### src/rtl/cpu_clk_ctrl.sv
// Run/step/halt clock-enable scheduler for the pipeline: programmable-rate free run,
// debounced single-step, and breakpoint halt, plus a count of issued enables.
module cpu_clk_ctrl #(
    parameter int DB_CYCLES = 20000,
    parameter int CNT_W     = 32
) (
    input  logic             clk_in,
    input  logic             rst_n,
    input  logic             run_sw,
    input  logic             step_btn,
    input  logic [2:0]       div_sel,
    input  logic             halt_req,
    output logic             cpu_ce,
    output logic             halted,
    output logic [CNT_W-1:0] cycle_cnt
);

    localparam int DB_W = (DB_CYCLES > 1) ? $clog2(DB_CYCLES) : 1;
    localparam logic [DB_W-1:0] DB_LAST = DB_W'(DB_CYCLES - 1);

    typedef enum logic [1:0] {
        ST_HALT,
        ST_RUN,
        ST_STEP
    } state_t;

    state_t           state_q, state_d;
    logic             run_meta_q, run_meta_d;
    logic             run_s_q, run_s_d;
    logic             btn_meta_q, btn_meta_d;
    logic             btn_s_q, btn_s_d;
    logic             btn_db_q, btn_db_d;
    logic [DB_W-1:0]  db_cnt_q, db_cnt_d;
    logic             step_evt_q, step_evt_d;
    logic             halt_latch_q, halt_latch_d;
    logic [6:0]       div_cnt_q, div_cnt_d;
    logic             halted_q, halted_d;
    logic [CNT_W-1:0] cycle_cnt_q, cycle_cnt_d;
    logic [6:0]       period_m1;
    logic             tick_due;

    always_comb begin
        run_meta_d = run_sw;
        run_s_d    = run_meta_q;
        btn_meta_d = step_btn;
        btn_s_d    = btn_meta_q;

        // The button level only moves after DB_CYCLES consecutive disagreeing samples.
        btn_db_d   = btn_db_q;
        db_cnt_d   = '0;
        step_evt_d = 1'b0;
        if (btn_s_q != btn_db_q) begin
            if (db_cnt_q == DB_LAST) begin
                btn_db_d   = btn_s_q;
                step_evt_d = btn_s_q;
            end else begin
                db_cnt_d = db_cnt_q + DB_W'(1);
            end
        end

        if (halt_req) begin
            halt_latch_d = 1'b1;
        end else if (!run_s_q) begin
            halt_latch_d = 1'b0;
        end else begin
            halt_latch_d = halt_latch_q;
        end
    end

    // Comparing with >= lets a shorter period take effect without wrapping the counter.
    assign period_m1 = 7'((8'd1 << div_sel) - 8'd1);
    assign tick_due  = (div_cnt_q >= period_m1);

    always_comb begin
        state_d   = state_q;
        div_cnt_d = div_cnt_q;
        cpu_ce    = 1'b0;
        case (state_q)
            ST_HALT: begin
                if (run_s_q && !halt_latch_q && !halt_req) begin
                    state_d   = ST_RUN;
                    div_cnt_d = '0;
                end else if (step_evt_q) begin
                    state_d = ST_STEP;
                end
            end
            ST_RUN: begin
                cpu_ce    = tick_due && !halt_req;
                div_cnt_d = tick_due ? 7'd0 : div_cnt_q + 7'd1;
                if (!run_s_q || halt_req) begin
                    state_d = ST_HALT;
                end
            end
            ST_STEP: begin
                cpu_ce  = !halt_req;
                state_d = ST_HALT;
            end
            default: begin
                state_d = ST_HALT;
            end
        endcase
        halted_d    = (state_d == ST_HALT);
        cycle_cnt_d = cycle_cnt_q + {{(CNT_W-1){1'b0}}, cpu_ce};
    end

    always_ff @(posedge clk_in or negedge rst_n) begin
        if (!rst_n) begin
            state_q      <= ST_HALT;
            run_meta_q   <= 1'b0;
            run_s_q      <= 1'b0;
            btn_meta_q   <= 1'b0;
            btn_s_q      <= 1'b0;
            btn_db_q     <= 1'b0;
            db_cnt_q     <= '0;
            step_evt_q   <= 1'b0;
            halt_latch_q <= 1'b0;
            div_cnt_q    <= '0;
            halted_q     <= 1'b1;
            cycle_cnt_q  <= '0;
        end else begin
            state_q      <= state_d;
            run_meta_q   <= run_meta_d;
            run_s_q      <= run_s_d;
            btn_meta_q   <= btn_meta_d;
            btn_s_q      <= btn_s_d;
            btn_db_q     <= btn_db_d;
            db_cnt_q     <= db_cnt_d;
            step_evt_q   <= step_evt_d;
            halt_latch_q <= halt_latch_d;
            div_cnt_q    <= div_cnt_d;
            halted_q     <= halted_d;
            cycle_cnt_q  <= cycle_cnt_d;
        end
    end

    assign halted    = halted_q;
    assign cycle_cnt = cycle_cnt_q;

endmodule
### config.mk
export PLATFORM = asap7
export DESIGN_NAME = cpu_clk_ctrl
export DESIGN_NICKNAME = d
export VERILOG_FILES = /design/src/rtl/cpu_clk_ctrl.sv
export SDC_FILE = /design/constraint.sdc
export NUM_CORES = 1
export LEC_CHECK = 0
export BUFFER_PORTS_ARGS = -buffer_cell BUFx2_ASAP7_75t_R
export CELL_PAD_IN_SITES_DETAIL_PLACEMENT = 1
export CELL_PAD_IN_SITES_GLOBAL_PLACEMENT = 2
export CORE_ASPECT_RATIO = 1.25
export CORE_MARGIN = 0.75
export CORE_UTILIZATION = 44
export CORNER = TC
export DETAILED_ROUTE_END_ITERATION = 16
export GPL_TIMING_DRIVEN = 0
export PLACE_DENSITY = 0.95
export SYNTH_ARGS = -nofsm -noshare
export SYNTH_HDL_FRONTEND = slang
export SYNTH_SLANG_ARGS = --single-unit
### constraint.sdc
# times in ps, capacitances in fF
create_clock -name clk_in -period 1040 [get_ports clk_in]
set_input_delay 52 -clock clk_in [delete_from_list [all_inputs] [get_ports clk_in]]
set_output_delay 52 -clock clk_in [all_outputs]
set_load 3 [all_outputs]
=== Word level (Yosys, flattened, before mapping) ===
Cells that the tools add are included.

* Register bits: 64
* Latch bits: 0
* Bits in writable memories: 0
* Bits in read-only memories: 0
* Input port bits: 8
* Output and inout port bits: 34
* Logic and storage cells: 50
* Memories kept: 0

* Add/sub/neg operators: 4
* Multiply operators: 0
* Div/mod/pow operators: 0
* $lt $le $gt $ge: 1
* Equal/unequal tests: 6
* Shifts and indexed selects: 1
* Multiplexer cells: 14
* Bitwise gates (word level): 0
* Reductions and logical operators: 12

{| class="wikitable"
|+ Operators with widths
! kind !! number
|-
| adder 32 x 1 -> 32 bit || 1
|-
| two-way mux 15 bit || 2
|-
| adder 15 x 1 -> 15 bit, second input constant || 1
|-
| == test 15 bit, second input constant || 1
|-
| two-way mux 7 bit || 2
|-
| one-hot mux 7 bit (2 select lines) || 1
|-
| adder 7 x 1 -> 7 bit, second input constant || 1
|-
| greater-or-equal comparator 7 bit || 1
|-
| << shifter 1 x 3 -> 7 bit, first input constant || 1
|-
| subtractor 7 x 1 -> 7 bit, second input constant || 1
|-
| two-way mux 2 bit || 3
|-
| logical NOT 2 bit || 2
|-
| two-way mux 1 bit || 4
|-
| != test 2 bit, second input constant || 2
|-
| one-hot mux 2 bit (2 select lines) || 1
|-
| AND reduction 2 bit || 2
|-
| logical AND 1 bit || 3
|-
| logical NOT 1 bit || 3
|-
| == test 2 x 1 -> 1 bit, second input constant || 1
|-
| == test 2 bit, second input constant || 1
|-
| one-hot mux 1 bit (2 select lines) || 1
|-
| nonzero test 2 bit || 1
|-
| logical OR 1 bit || 1
|-
| != test 1 bit || 1
|}

=== Longest topological paths before layout ===
Gate-level depths: netlist of the first run.

* Depth in word-level cells: 6
* Depth in mapped cells: 9

=== Worst setup path after synthesis of the first run ===
OpenSTA, ideal clock, no wires.

* Path kind: reg2reg
* Start point: register db_cnt_q[0]
* End point: register db_cnt_q[13]
* Library setup time: 21.3 ps
* Arrival time: 317.7 ps
* Path slack: 701.0 ps
* Cell stages (with the launch flop): 7
* Path through: DFFASRHQNx1 > OR5x1 > OR4x1 > OR3x1 > OR2x2 > XOR2x2 > AND3x1

* Cells in the longest elaborated chain, start to end: 3
* Elaborated cells on any way between the ends: 4
* Classes of those cells: add/sub: 1; eq/ne: 1; mux: 2

{| class="wikitable"
|+ Ends and longest elaborated chain
! what !! RTL line !! text
|-
| start, declared || 33 || <nowiki>logic [DB_W-1:0] db_cnt_q, db_cnt_d;</nowiki>
|-
| start signal, assigned || 127 || <nowiki>db_cnt_q <= db_cnt_d;</nowiki>
|-
| adder 15 x 1 -> 15 bit / == test 15 bit (equally long branches) || 57, 53 ||
|-
| two-way mux 15 bit (*) || 53 || <nowiki>if (db_cnt_q == DB_LAST) begin</nowiki>
|-
| two-way mux 15 bit (*) || 52 || <nowiki>if (btn_s_q != btn_db_q) begin</nowiki>
|-
| net db_cnt_d[13] || 33 ||
|}

The timed path passes the listed nets; every way through them passes the cells marked *.
A chain may end at the register's enable or synchronous reset.

=== Worst setup path after layout of the first run ===
* Start point: register div_cnt_q[5]
* End point: output cpu_ce

* Cells in the longest elaborated chain, start to end: 3

{| class="wikitable"
|+ Ends and longest elaborated chain
! what !! RTL line !! text
|-
| start, declared || 36 || <nowiki>logic [6:0] div_cnt_q, div_cnt_d;</nowiki>
|-
| start signal, assigned || 130 || <nowiki>div_cnt_q <= div_cnt_d;</nowiki>
|-
| greater-or-equal comparator 7 bit || 72 || <nowiki>assign tick_due = (div_cnt_q >= period_m1);</nowiki>
|-
| logical AND 1 bit || 88 || <nowiki>cpu_ce = tick_due && !halt_req;</nowiki>
|-
| one-hot mux 1 bit (2 select lines) || 78 || <nowiki>case (state_q)</nowiki>
|-
| end, declared || 13 || <nowiki>output logic cpu_ce,</nowiki>
|}

Every way passes these cells.

==> results.ini, run 1 <==
[sta]
rsz0062_at_grt=false
fin_skew_ps=4.02
fin_crit_sh_pct=38.3
holdWs_ps=6.74
maxSlewHeadroom_pct=10.5
tns_ps=0
final_max_slew_viol_count=0
min_period_ps=398
max_freq_ghz=2.51
finalSetupViolCount=0
worst_slew_pin_slew_ps=286
hold_viol=0
setup_ws_ps=642

[cts]
ctsResizeCount=0
cts_tree=done
cts_buffers=9
cts_buffer_depth=2
cts_root_buf=BUFx4
cts_max_level=3
clock_latency_ps=62
cts.sinks=64
path_clk_slew_ps=20

[worst_setup_path]
cp_max_fo=10
start_kind=register
cp.required_ps=988
cp-end-kind=primary output
worstPathArrival_ps=346
critPathKind=reg -> out

[detailed_routing]
drt_first_pass_iters=4
drt.antenna.violating_nets=0
vias_per_cell=6.08
drtIter0Drc=66
vias=3094
wl_um=841
drc_errors=0
drt-wirelength-per-cell_um=1.65

[global_route]
gr-total-overflow=0
grt_pass1_wl_mm=1.42
grt_max_degree=65
grt_usage_pct=8.05
grt_pass1_vias=3164

[synth]
yosys_warnings=1
syn_area_per_cell_um2=0.156
yosysUniqueCellTypes=27
synth.ff_latch_count=64
synth_area_um2=47.1
synth_seq_area_share_pct=51.5
synth_cells=303

[finish]
nNetsFinal=428
antenna_cells=0
multi_input_area_um2=19.9
synthToLayoutAreaGrowth_pct=20.9
fillers=744
layout_common_cells=DFFASRHQNx1 (64), TIEHIx1 (64), BUFx2 (55)
regArea_um2=24.3
drive_above_1_share_pct=30.8

[power_and_ir_drop]
p_leak_uw=0.0400
powerDensity_mw_per_mm2=2850
vdd_drop_max_mv=0.962

[floorplan]
initial_core_util_pct=45.0
die_w_um=10.8
fp.dieH_um=13.1
core_area_um2=105
dieArea_um2=141
ioPinCount=42
row_count=42

[status]
outcome=finished, final reports clean

[placed_design]
place_ws_ps=684
portBuffers=41
gp_congestion=0.534
dp_hpwl_um=603

[min_path]
worstHoldPathType=in -> reg

[flow_run]
max-cap-violations=0

==> cell usage after synthesis (all sizes together) <==
| library cell | count | area, um2 |
|---|---|---|
| NOR3 | 1 | 0.160 |
| XOR2 | 7 | 1.12 |
| AOI21 | 1 | 0.117 |
| OA21 | 7 | 0.714 |
| OAI21 | 7 | 0.816 |
| AND2 | 7 | 0.612 |
| OR4 | 17 | 1.75 |
| BUF | 8 | 0.729 |
| OR2 | 15 | 1.34 |
| TIEHI | 1 | 0.0437 |
| OR5 | 12 | 1.40 |
| AO21 | 7 | 0.612 |
| NOR2 | 5 | 0.437 |
| AND4 | 3 | 0.306 |
| INV | 49 | 2.14 |
| AND3 | 20 | 1.75 |
| XNOR2 | 31 | 5.04 |
| OR3 | 30 | 2.62 |
| AO22 | 2 | 0.262 |
| NAND2 | 7 | 0.612 |
| DFFASRHQN | 64 | 24.3 |
| AO221 | 1 | 0.146 |
| OA211 | 1 | 0.117 |
==> registers in the layout, summed over array words and instances, names as in the netlist <==
name,cells
btn_meta_q,1
div_cnt_q,7
halt_latch_q,1
step_evt_q,1
run_meta_q,1
cycle_cnt,32
btn_db_q,1
state_q,2
btn_s_q,1
db_cnt_q,15
run_s_q,1
halted,1
==> layout make-up <==
class                           count  share of cell area (%)
Sequential cell                    64                    42.6
Multi-Input combinational cell    181                    35.0
Timing Repair Buffer               43                    5.50
Tie cell                           64                    4.91
Tap cell                           84                    4.30
Inverter                           49                    3.76
Clock buffer                       16                    2.69
Buffer                              8                    1.28
==> kinds of logic (layout without fill, tap and decap cells) <==
kind of cell	Yosys count	after routing	synth area share (%)
buffers and inverters	57	116	6.10
AOI/OAI and AO/OA	26	26	5.91
xor gates and xnor gates	38	38	13.1
and+or+nand+nor	117	117	23.3
DFF	64	64	51.5
other	1	64	0.0928
==> metrics by stage <==
| step | utilization, % | cell area [um2] | std cells | power, uW |
|---|---|---|---|---|
| 3_5_place_dp | 52.8 | 55.3 | 491 | 116 |
| 6_report | 54.4 | 57.0 | 509 | 163 |
| 5_1_grt | 54.4 | 57.0 | 509 | 169 |
| 4_1_cts | 54.4 | 57.0 | 509 | 164 |
| 2_1_floorplan | - | 49.9 | 366 | 105 |
| 3_3_place_gp | 52.8 | 55.3 | 491 | 115 |
==> power breakdown <==
part / switching [uW] / total, uW / leakage (uW) / internal (uW)
logic: 22.3 / 42.4 / 0.0271 / 20.1
clock network: 24.3 / 48.6 / 0.00172 / 24.3
registers: 6.85 / 71.6 / 0.0111 / 64.7
==> path summary, 6_finish.rpt <==
| check | startpoint | endpoint | slack [ps] | cells past startpoint |
|---|---|---|---|---|
| max in group asynchronous | rst_n | halted | 876 | 1 |
| min in group asynchronous | rst_n | cycle_cnt[6] | 49 | 1 |
| worst min register to register | run_meta_q | run_s_q | 44 | 1 |
| worst min-delay path | step_btn | btn_meta_q | 7 | 2 |
| worst max register to register | db_cnt_q[0] | db_cnt_q[13] | 682 | 6 |
| worst max-delay path | div_cnt_q[5] | cpu_ce | 642 | 7 |
==> metal layers <==
metal  up-vias  part of all wire, %  track usage [%]  wire length, um
M2        1764                   37             17.1              310
M4          33                  7.4             2.92               62
M6           0                    0                0                0
M5           0                  3.2             3.14               27
M7           -                    0                0                0
M1        1173                    -                -                -
M3         124                   52             16.4              441
==> worst max-delay path, cell delays in order, from the launching register on <==
cell and delay [ps]:
DFFASRHQNx1 81, AO21x1 31, AO221x1 27, AO22x1 33, OA21x2 33, BUFx2 35, INVx1 17, BUFx2 26
==> repair_timing <==
action,CTS,global route
setup buffers,0,0
hold buffers,2,0
setup endpoints to repair,0,0
hold endpoints to repair,2,0
Power figures use the tool's default switching activity.
==> run 2, diff against run 1 <==
--- a/config.mk
+++ b/config.mk
@@ -10,11 +10,11 @@
 export CELL_PAD_IN_SITES_GLOBAL_PLACEMENT = 2
 export CORE_ASPECT_RATIO = 1.25
 export CORE_MARGIN = 0.75
-export CORE_UTILIZATION = 44
+export CORE_UTILIZATION = 37
 export CORNER = TC
 export DETAILED_ROUTE_END_ITERATION = 16
 export GPL_TIMING_DRIVEN = 0
-export PLACE_DENSITY = 0.95
+export PLACE_DENSITY = 0.88
 export SYNTH_ARGS = -nofsm -noshare
 export SYNTH_HDL_FRONTEND = slang
 export SYNTH_SLANG_ARGS = --single-unit
==> constraint.sdc (replaced) <==
# times in ps, capacitances in fF
create_clock -name clk_in -period 320 [get_ports clk_in]
set_input_delay 16 -clock clk_in [delete_from_list [all_inputs] [get_ports clk_in]]
set_output_delay 16 -clock clk_in [all_outputs]
set_load 3 [all_outputs]
==> run 2 against run 1 <==
Effect of this change:
- the run now ends with negative setup slack unresolved
- combinational power grew to 4.0 times the previous value
- total power rose to 3.6 times the previous value
- sequential cell count is the same
- core utilization down 5.1 points
- first-iteration DRC count did not move
- register-to-register slack worse by 690 ps
- critical path depth rose by 1
- sequential power grew to 3.2 times the previous value
- clock power rose to 3.9 times the previous value
- sequential share of layout area down 3.1 points
- final cell count grew 9.2%
- die area increased by 16%
==> results.ini, run 2 (same netlist as run 1, synthesis figures left out) <==
[worst_setup_path]
critical_path.max_stage_delay_ps=70  ; -10 ps
cp.depth=8  ; +1
critPathLaunch=div_cnt_q[6]
crit_family=compound AO/OA/AOI/OAI gates
reg2reg_to=cycle_cnt[28]
path_buf_inv=2  ; -1
cp_max_fo=6  ; -4
cp.required_ps=365  ; -623 ps
r2r_start=div_cnt_q[6]
slowest_stage=DFFASRHQNx1
path_cells=AO21x1 -> AO221x1 -> AO22x2 -> OA21x2 -> BUFx6f -> BUFx6f -> OR5x1 -> XNOR2x2
cp-end-kind=register
rr_worst_depth=8  ; +2
start_kind=register
worstPathArrival_ps=371  ; +25 ps
crit_path_frequent_cell=BUFx6f
rrSetupSlack_ps=-6  ; -688 ps
crit_path_end=cycle_cnt[28]
critPathKind=reg -> reg

[placed_design]
placed_area_um2=55.5  ; +0.42%
gp_congestion=0.550  ; +3.0%
dp_hpwl_um=617  ; +2.3%
portBuffers=41  ; unchanged

[power_and_ir_drop]
powerDensity_mw_per_mm2=9520  ; +230%
p_sw_uw=185  ; +250%
vdd_drop_max_mv=2.72  ; +180%
combPwrFrac_pct=29.3  ; +3.2 points
p_seq_share_pct=38.7  ; -5.3 points
internal_power_uw=401  ; +270%
p_leak_uw=0.0479  ; +20%
switching_share_pct=31.6  ; -1.3 points
clkPwrFrac_pct=32.0  ; +2.1 points

[flow_run]
max-cap-violations=0  ; unchanged

[global_route]
grt_pass1_wl_mm=1.47  ; +3.7%
grt_usage_pct=6.94  ; -1.1 points
grt_pass1_vias=3224  ; +1.9%
gr-total-overflow=0  ; unchanged
grt_max_degree=65  ; unchanged

[finish]
largest_register_ff_count=32  ; unchanged
antenna_cells=0  ; unchanged
final_area_um2=61.5  ; +8.0%
synthToLayoutAreaGrowth_pct=30.6
layout_common_cells=DFFASRHQNx1 (64), TIEHIx1 (64), BUFx2 (58)
nNetsFinal=467  ; +9.1%
drive_above_1_share_pct=37.1  ; +6.2 points

[floorplan]
core_area_um2=125  ; +19%
dieArea_um2=164  ; +16%
fp.dieH_um=14.1  ; +8.0%
initial_core_util_pct=37.8  ; -7.2 points
die_w_um=11.6  ; +7.8%
ioPinCount=42  ; unchanged
row_count=46  ; +9.5%

[status]
violations=negative setup slack
outcome=finished with violations

[detailed_routing]
wl_um=914  ; +8.7%
drt_first_pass_iters=2  ; -2
drt-wirelength-per-cell_um=1.64  ; -0.51%
vias_per_cell=5.94  ; -2.3%
drc_errors=0  ; unchanged
drt.antenna.violating_nets=0  ; unchanged
drtIter0Drc=66  ; unchanged
vias=3301  ; +6.7%

[sta]
setup_ws_ps=-5.63  ; -648 ps
finalSetupViolCount=2  ; +2
final_max_slew_viol_count=0  ; unchanged
max_freq_ghz=3.07
rsz0062_at_grt=true
maxSlewHeadroom_pct=76.0  ; +65 points
fin_skew_ps=4.18  ; +0.161 ps
hold_viol=0  ; unchanged
min_period_ps=326
holdWs_ps=3.17  ; -3.57 ps
worst_slew_pin_slew_ps=76.8  ; -210 ps
fin_crit_sh_pct=102

[cts]
clock_latency_ps=62  ; about the same
path_clk_slew_ps=22  ; +2 ps
cts_max_level=3  ; unchanged
cts_buffer_depth=2  ; unchanged
cts_buffers=9  ; unchanged
cts_tree=done
cts.sinks=64  ; unchanged
cts_root_buf=BUFx4

[min_path]
worstHoldPathType=in -> reg

## run 2: changes by cell type in the layout (fill, tap and decap cells not counted), sizes merged
cell and delta:
BUF +38, INV +1
## run 2: power by group through the flow
| stage | Combinational [uW] | Sequential (uW) | Clock [uW] |
|---|---|---|---|
| 6_report | 171 | 227 | 188 |
| 5_1_grt | 180 | 229 | 198 |
| 4_1_cts | 164 | 227 | 190 |
| 3_5_place_dp | 138 | 238 | 0 |
| 3_3_place_gp | 136 | 237 | 0 |
| 2_1_floorplan | 106 | 234 | 0 |
## run 2: worst min-delay path by stage
stage                   from         end  slack (ps)  cells after the start
floorplan              rst_n      halted         -11                      0
global placement    step_btn  btn_meta_q          21                      1
detailed placement  step_btn  btn_meta_q          21                      1
CTS                 step_btn  btn_meta_q           2                      4
global route          run_sw  run_meta_q         0.2                      4
finish                run_sw  run_meta_q           3                      4
## run 2: final cells by class
| cell class | instances | area (um2) |
|---|---|---|
| sequential | 64 | 24.3 |
| tap | 92 | 2.68 |
| clock buffer | 15 | 1.82 |
| clock inverter | 1 | 0.0729 |
| multi-input combinational | 181 | 20.0 |
| fill | 848 | 63.2 |
| tie | 64 | 2.80 |
| inverter | 49 | 2.16 |
| buffer | 7 | 0.671 |
| timing repair buffer | 83 | 7.03 |
## run 2: through the flow
| step | setup WS [ps] | utilization (%) | total power [uW] | instances | setup TNS (ps) |
|---|---|---|---|---|---|
| 2_1_floorplan | -12.7 | - | 340 | 366 | -24.4 |
| 3_3_place_gp | -26.5 | 44.5 | 373 | 499 | -213 |
| 3_5_place_dp | -30.7 | 44.5 | 376 | 499 | -269 |
| 4_1_cts | -4.56 | 48.2 | 581 | 544 | -6.56 |
| 5_1_grt | -11.9 | 49.3 | 606 | 556 | -51.5 |
| 6_report | -5.63 | 49.3 | 586 | 556 | -7.46 |
## run 2: layer usage
metal	up-vias	routed length [um]	global-route usage, %
M1	1252	-	-
M2	1866	348	15.0
M3	144	480	14.5
M4	39	57	1.74
M5	0	27	2.66
M6	0	0	0
M7	-	0	0
## run 2: worst reg2reg max path: cells and delay by family (launching register included)
kind / cells / stage delay (ps)
simple gates: 1 / 47
compound gates: 4 / 117
xor+xnor: 1 / 32
flops: 1 / 70
buf+inv: 2 / 43
## run 2: timing repair
| item | CTS | global route |
|---|---|---|
| pin swaps | 9 | 12 |
| endpoints found under the setup margin | 30 | 17 |
| gates resized for setup | 9 | 1 |
| setup buffers | 21 | 6 |
| cloned | 1 | 0 |
| endpoints found under the hold margin | 3 | 17 |
| hold buffers | 8 | 4 |
